**config.mk**
```make
export PLATFORM = ihp-sg13g2
export DESIGN_NAME = pwm_seq_ctrl
export DESIGN_NICKNAME = d
export VERILOG_FILES = /design/src/rtl/pwm_seq_ctrl.sv
export SDC_FILE = /design/constraint.sdc
export NUM_CORES = 1
export LEC_CHECK = 0
export ABC_CLOCK_PERIOD_IN_PS = 3100
export BUFFER_PORTS_ARGS = -buffer_cell sg13g2_buf_2
export CAP_MARGIN = 20
export CORE_MARGIN = 35
export CORE_UTILIZATION = 50
export DETAILED_ROUTE_END_ITERATION = 8
export MAX_ROUTING_LAYER = Metal4
export PLACE_DENSITY = 0.71
export SLEW_MARGIN = 20
export SYNTH_ARGS = -nofsm -noshare
export SYNTH_HDL_FRONTEND = slang
export SYNTH_SLANG_ARGS = --single-unit
```
**constraint.sdc**
```tcl
create_clock -name CLK -period 3.1 [get_ports CLK]
set_input_delay 0.155 -clock CLK [delete_from_list [all_inputs] [get_ports CLK]]
set_output_delay 0.155 -clock CLK [all_outputs]
set_load 0.005 [all_outputs]
```
**src/rtl/pwm_seq_ctrl.sv**
```systemverilog
// -----------------------------------------------------------------------------
// pwm_seq_ctrl
// Brightness-envelope sequencer. Walks the duty command of a PWM LED generator
// through ramp-up / hold-high / ramp-down / hold-low loops, advancing at most
// once per PWM period (period_tick).
//
// Ports
//   CLK          system clock, single domain
//   RST          synchronous active-high reset
//   start        one-cycle request to begin a sequence (ignored while busy)
//   stop         abort request, returns to IDLE with duty 0
//   period_tick  strobe marking the end of each PWM period
//   step         duty increment/decrement per tick (0 behaves as 1)
//   max_duty     ramp-up ceiling
//   hold_hi      extra ticks spent at max_duty
//   hold_lo      extra ticks spent at zero
//   loops        number of full cycles, 0 = run forever
//   duty         registered duty command
//   duty_upd     pulses in every cycle where duty differs from the previous one
//   busy         high whenever not IDLE
//   done         one-cycle pulse when the programmed loop count completes
// -----------------------------------------------------------------------------
module pwm_seq_ctrl #(
  parameter int DUTY_W = 8,
  parameter int HOLD_W = 8
) (
  input  logic              CLK,
  input  logic              RST,
  input  logic              start,
  input  logic              stop,
  input  logic              period_tick,
  input  logic [DUTY_W-1:0] step,
  input  logic [DUTY_W-1:0] max_duty,
  input  logic [HOLD_W-1:0] hold_hi,
  input  logic [HOLD_W-1:0] hold_lo,
  input  logic [7:0]        loops,
  output logic [DUTY_W-1:0] duty,
  output logic              duty_upd,
  output logic              busy,
  output logic              done
);

  localparam logic [2:0] S_IDLE   = 3'd0;
  localparam logic [2:0] S_UP     = 3'd1;
  localparam logic [2:0] S_HOLD_H = 3'd2;
  localparam logic [2:0] S_DOWN   = 3'd3;
  localparam logic [2:0] S_HOLD_L = 3'd4;

  localparam logic [DUTY_W-1:0] DUTY_ZERO = {DUTY_W{1'b0}};
  localparam logic [DUTY_W-1:0] DUTY_ONE  = {{(DUTY_W-1){1'b0}}, 1'b1};
  localparam logic [HOLD_W-1:0] HOLD_ZERO = {HOLD_W{1'b0}};
  localparam logic [HOLD_W-1:0] HOLD_ONE  = {{(HOLD_W-1){1'b0}}, 1'b1};

  logic [2:0]        state_r, state_s;
  logic [DUTY_W-1:0] duty_r, duty_s;
  logic [HOLD_W-1:0] hold_cnt_r, hold_cnt_s;
  logic [7:0]        loop_cnt_r, loop_cnt_s;
  logic [DUTY_W-1:0] step_cfg_r, max_cfg_r;
  logic [HOLD_W-1:0] hold_hi_cfg_r, hold_lo_cfg_r;
  logic [7:0]        loops_cfg_r;
  logic              duty_upd_r, busy_r, done_r;
  logic              cap_s, done_s;
  logic [DUTY_W:0]   up_sum_s;
  logic [7:0]        loop_inc_s;

  // Ramp-up sum is one bit wider so the ceiling compare never sees a wrap.
  assign up_sum_s   = {1'b0, duty_r} + {1'b0, step_cfg_r};
  assign loop_inc_s = loop_cnt_r + 8'd1;

  // Next-state, next-duty and counter logic for the envelope FSM.
  always_comb begin
    state_s    = state_r;
    duty_s     = duty_r;
    hold_cnt_s = hold_cnt_r;
    loop_cnt_s = loop_cnt_r;
    cap_s      = 1'b0;
    done_s     = 1'b0;
    if (state_r == S_IDLE) begin
      // stop outranks start so a simultaneous pair leaves the block idle
      if (start && !stop) begin
        cap_s      = 1'b1;
        loop_cnt_s = 8'd0;
        hold_cnt_s = HOLD_ZERO;
        duty_s     = DUTY_ZERO;
        state_s    = S_UP;
      end else begin
        state_s = S_IDLE;
      end
    end else if (stop) begin
      state_s    = S_IDLE;
      duty_s     = DUTY_ZERO;
      hold_cnt_s = HOLD_ZERO;
      loop_cnt_s = 8'd0;
    end else if (period_tick) begin
      case (state_r)
        S_UP: begin
          if (up_sum_s >= {1'b0, max_cfg_r}) begin
            duty_s     = max_cfg_r;
            hold_cnt_s = HOLD_ZERO;
            state_s    = S_HOLD_H;
          end else begin
            duty_s = up_sum_s[DUTY_W-1:0];
          end
        end
        S_HOLD_H: begin
          if (hold_cnt_r >= hold_hi_cfg_r) begin
            state_s = S_DOWN;
          end else begin
            hold_cnt_s = hold_cnt_r + HOLD_ONE;
          end
        end
        S_DOWN: begin
          if (duty_r <= step_cfg_r) begin
            duty_s     = DUTY_ZERO;
            hold_cnt_s = HOLD_ZERO;
            state_s    = S_HOLD_L;
          end else begin
            duty_s = duty_r - step_cfg_r;
          end
        end
        S_HOLD_L: begin
          if (hold_cnt_r >= hold_lo_cfg_r) begin
            loop_cnt_s = loop_inc_s;
            // loops == 0 lets the counter wrap and never terminates
            if ((loops_cfg_r != 8'd0) && (loop_inc_s == loops_cfg_r)) begin
              state_s = S_IDLE;
              done_s  = 1'b1;
            end else begin
              state_s = S_UP;
            end
          end else begin
            hold_cnt_s = hold_cnt_r + HOLD_ONE;
          end
        end
        default: begin
          state_s = S_IDLE;
          duty_s  = DUTY_ZERO;
        end
      endcase
    end else begin
      state_s = state_r;
    end
  end

  // State, counters, captured configuration and registered outputs.
  always_ff @(posedge CLK) begin
    if (RST) begin
      state_r       <= S_IDLE;
      duty_r        <= DUTY_ZERO;
      hold_cnt_r    <= HOLD_ZERO;
      loop_cnt_r    <= 8'd0;
      step_cfg_r    <= DUTY_ONE;
      max_cfg_r     <= DUTY_ZERO;
      hold_hi_cfg_r <= HOLD_ZERO;
      hold_lo_cfg_r <= HOLD_ZERO;
      loops_cfg_r   <= 8'd0;
      duty_upd_r    <= 1'b0;
      busy_r        <= 1'b0;
      done_r        <= 1'b0;
    end else begin
      state_r    <= state_s;
      duty_r     <= duty_s;
      hold_cnt_r <= hold_cnt_s;
      loop_cnt_r <= loop_cnt_s;
      if (cap_s) begin
        // a zero step would stall the ramp forever, so it runs as 1
        step_cfg_r    <= (step == DUTY_ZERO) ? DUTY_ONE : step;
        max_cfg_r     <= max_duty;
        hold_hi_cfg_r <= hold_hi;
        hold_lo_cfg_r <= hold_lo;
        loops_cfg_r   <= loops;
      end else begin
        step_cfg_r    <= step_cfg_r;
        max_cfg_r     <= max_cfg_r;
        hold_hi_cfg_r <= hold_hi_cfg_r;
        hold_lo_cfg_r <= hold_lo_cfg_r;
        loops_cfg_r   <= loops_cfg_r;
      end
      duty_upd_r <= (duty_s != duty_r);
      busy_r     <= (state_s != S_IDLE);
      done_r     <= done_s;
    end
  end

  assign duty     = duty_r;
  assign duty_upd = duty_upd_r;
  assign busy     = busy_r;
  assign done     = done_r;

endmodule

```
==> reports/summary.log <==
INFO  cts            clock_tree.buffer_depth=2
INFO  setup_path     kind_of_critical_path=reg2reg
INFO  synth          synth_seq_area_share=0.3538
INFO  finish         fin_nets=904
INFO  timing         fin_skew=3.807ps
INFO  timing         timing_worst_slew_pin_value=469.0ps
INFO  global_routing grt_first_pass_wirelength=32.76mm
INFO  floorplanning  floorplan.io_pins=56
INFO  synth          ys_types=38
INFO  setup_path     crit_path_end_kind=register
INFO  timing         period_minus_slack=2858ps
INFO  floorplanning  rows=36
INFO  synth          yosys_most_used_dff=sg13g2_dfrbpq_1
INFO  setup_path     timing.critical_path.fanout_max=8
INFO  finish         multi_input_area=5443um2
INFO  floorplanning  core_area=18880um2
INFO  timing         fin_crit_sh=0.9220
INFO  global_routing gr-usage-all-layers=0.08665
INFO  cts            clk_pin_slew=30ps
INFO  synth          yosys_warnings=1
INFO  pwr            power=2.602mW
INFO  synth          synthCells=727
INFO  routing        routed_wirelength=20.80mm
INFO  synth          most_numerous_cell_in_the_yosys_netlist=sg13g2_nand2_1
INFO  floorplanning  initial_core_util=0.5135
INFO  finish         area.growth.synth_to_final=15.87%
INFO  placed_design  buffer_ports.inserted=55
INFO  routing        route.detailed.wl_per_inst=24.00um
INFO  cts            clk_root_buffer_cell=sg13g2_buf_8
INFO  timing         setup-violations-final=0
INFO  min_path       min_path_cells=3
INFO  global_routing grt_pass1_vias=5138
INFO  finish         layout-drive-gt1-share=0.09804
INFO  global_routing grt_max_degree=17
INFO  timing         final-hold-violation-count=0
INFO  routing        iteration_0_drc_markers=489
INFO  timing         slew-limit-headroom=0.8129
INFO  cts            worst_skew_pair.late_latency=300ps
INFO  setup_path     setup.worst_path.start_class=register
INFO  timing         number_of_max_fanout_violations_in_the_final_report=1
INFO  routing        ant_nets=0
INFO  routing        highest_signal_layer_in_the_routed_design=Metal4
INFO  floorplanning  fp.dieW=209.2um
INFO  floorplanning  die-area=43780um2
INFO  cts            htree_num_levels=4
INFO  min_path       min_delay_worst_type=in2reg
INFO  run_status     violations_in_the_final_reports=fanout limit
INFO  setup_path     worst-r2r-cell-count=13
INFO  setup_path     reg2reg_slack=240ps
INFO  synth          yosysTopAreaCellShare=0.3538
INFO  routing        drc=0
INFO  routing        detailed_routed_wire_length_on_metal3=8.152mm
INFO  placed_design  detailedPlacementHpwl=16.99mm
INFO  timing         hold_ws=23.67ps
INFO  finish         sequential_cell_area=3429um2
INFO  floorplanning  tap-cell-count=0
INFO  setup_path     crit_arrival=3030ps
INFO  cts            cts-buffers-inserted=17
INFO  routing        drt_first_pass_iters=5
INFO  routing        routed-via-count=5351
INFO  cts            cts_num_sinks=70
INFO  synth          netlist_top_cells_area=sg13g2_dfrbpq_1 35%, sg13g2_nand2_1 9.1%, sg13g2_a21oi_1 7.9%
INFO  pwr            cellPowerDensity=231.7nW/um2
INFO  run_status     status=finished with violations
INFO  routing        metal4_length=1.334mm
INFO  global_routing globalRouteOverflowTotal=0
INFO  pwr            p_leak=525.3nW
INFO  synth          ys_ff_latch=70
INFO  cts            cts-resized-gates=0
INFO  synth          synth_area=9693um2
INFO  synth          postSynthAreaPerCell=13.33um2
INFO  global_routing number_of_antenna_violations_at_the_first_check_in_global_routing=0
INFO  timing         grt_setup_unrepaired=no
INFO  pwr            ir_worst_vdd=7.674mV
INFO  floorplanning  fp.dieH=209.2um
INFO  synth          synth_area_leader_cell=sg13g2_dfrbpq_1
INFO  timing         setup_tns=0ps
INFO  timing         final_max_slew_viol_count=0
INFO  routing        metal2Wirelength=11.32mm
INFO  finish         fill_cell_count=1069
INFO  timing         max_freq=349.9MHz
INFO  routing        avgViaCountPerCell=6.172
INFO  setup_path     required=3270ps
INFO  placed_design  placer_s_final_routability_congestion_estimate=0.6194
INFO  cts            tritoncts=done
INFO  synth          synth.top_cells.by_count=122 x sg13g2_nand2_1, 84 x sg13g2_a21oi_1, 70 x sg13g2_dfrbpq_1
INFO  finish         antenna_cells=0
INFO  job            drv.max_cap_violation_count=0
[critical path: stages, from the launching register on]
cell and delay, ps:
sg13g2_dfrbpq_1 260, sg13g2_a22oi_1 180, sg13g2_o21ai_1 150, sg13g2_and2_1 190, sg13g2_xnor2_1 200, sg13g2_a221oi_1 230
sg13g2_a221oi_1 180, sg13g2_nor4_1 290, sg13g2_nor4_2 160, sg13g2_nor3_2 130, sg13g2_nand3_1 200, sg13g2_a221oi_1 320
sg13g2_a21o_1 180, sg13g2_a21oi_1 50
[metrics by stage]
step / worst slack (ps) / utilization / instance area, um2 / std cells
2_1_floorplan: 731.8 / - / 10190 / 796
3_3_place_gp: 404.9 / 0.5503 / 10390 / 838
3_5_place_dp: 247.7 / 0.5503 / 10390 / 838
4_1_cts: 230.0 / 0.5937 / 11210 / 866
5_1_grt: 34.34 / 0.5950 / 11230 / 867
6_report: 241.8 / 0.5950 / 11230 / 867
[path summary, 6_finish.rpt]
path	from	to
worst max register to register	step_cfg_r[1]	hold_cnt_r[6]
worst max-delay path	step_cfg_r[1]	hold_cnt_r[6]
worst min-delay path	hold_lo[0]	hold_lo_cfg_r[0]
worst min register to register	hold_lo_cfg_r[5]	hold_lo_cfg_r[5]
[routing by layer]
| layer | vias to the layer above | global-route usage |
|---|---|---|
| Metal5 | - | - |
| Metal4 | 0 | 0.0008774 |
| Metal3 | 228 | 0.08910 |
| Metal2 | 2366 | 0.1693 |
| Metal1 | 2757 | - |
[layout make-up]
class                   count  share of cell area
clock inverters            10            0.004847
multi-input cells         565              0.4847
tie cells                  70             0.04523
flip-flops and latches     70              0.3053
inverters                  34             0.01680
repair buffers            101             0.07641
clock buffers              17             0.06672
[logic make-up after synthesis]
kind of cell              synth area share
muxes                              0.01516
DFF                                 0.3538
buffers and inverters              0.08387
xor gates and xnor gates           0.04643
other                            0.0007488
and+or+nand+nor                     0.2965
AOI/OAI and AO/OA                   0.2034
[state kept, by name, summed over array words and instances, names as in the netlist, 3 cells and up]
register,flops
duty,8
hold_cnt_r,8
hold_hi_cfg_r,8
hold_lo_cfg_r,8
loop_cnt_r,8
loops_cfg_r,8
max_cfg_r,8
step_cfg_r,8
state_r,3
[where the power goes]
part           internal [mW]  switching, mW
Clock                  0.781          0.317
Combinational         0.0909          0.136
Sequential              1.26         0.0191
[cell usage in the layout, fill, tap and decap left out, drive strengths merged, types with 19 or more instances in the layout]
cell type	count
o21ai	41
xnor2	19
a21oi	86
dfrbpq	70
a22oi	21
nand2b	24
nand2	123
nor3	22
a221oi	26
tiehi	70
nand3	27
inv	44
nor2	54
buf	117
nor2b	24
[what timing repair did]
action | in CTS | in global routing
endpoints found under the setup margin | 0 | 1
endpoints found under the hold margin | 3 | 0
hold buffers | 1 | 0
setup buffers | 0 | 1
(Power assumes the default switching activity.)
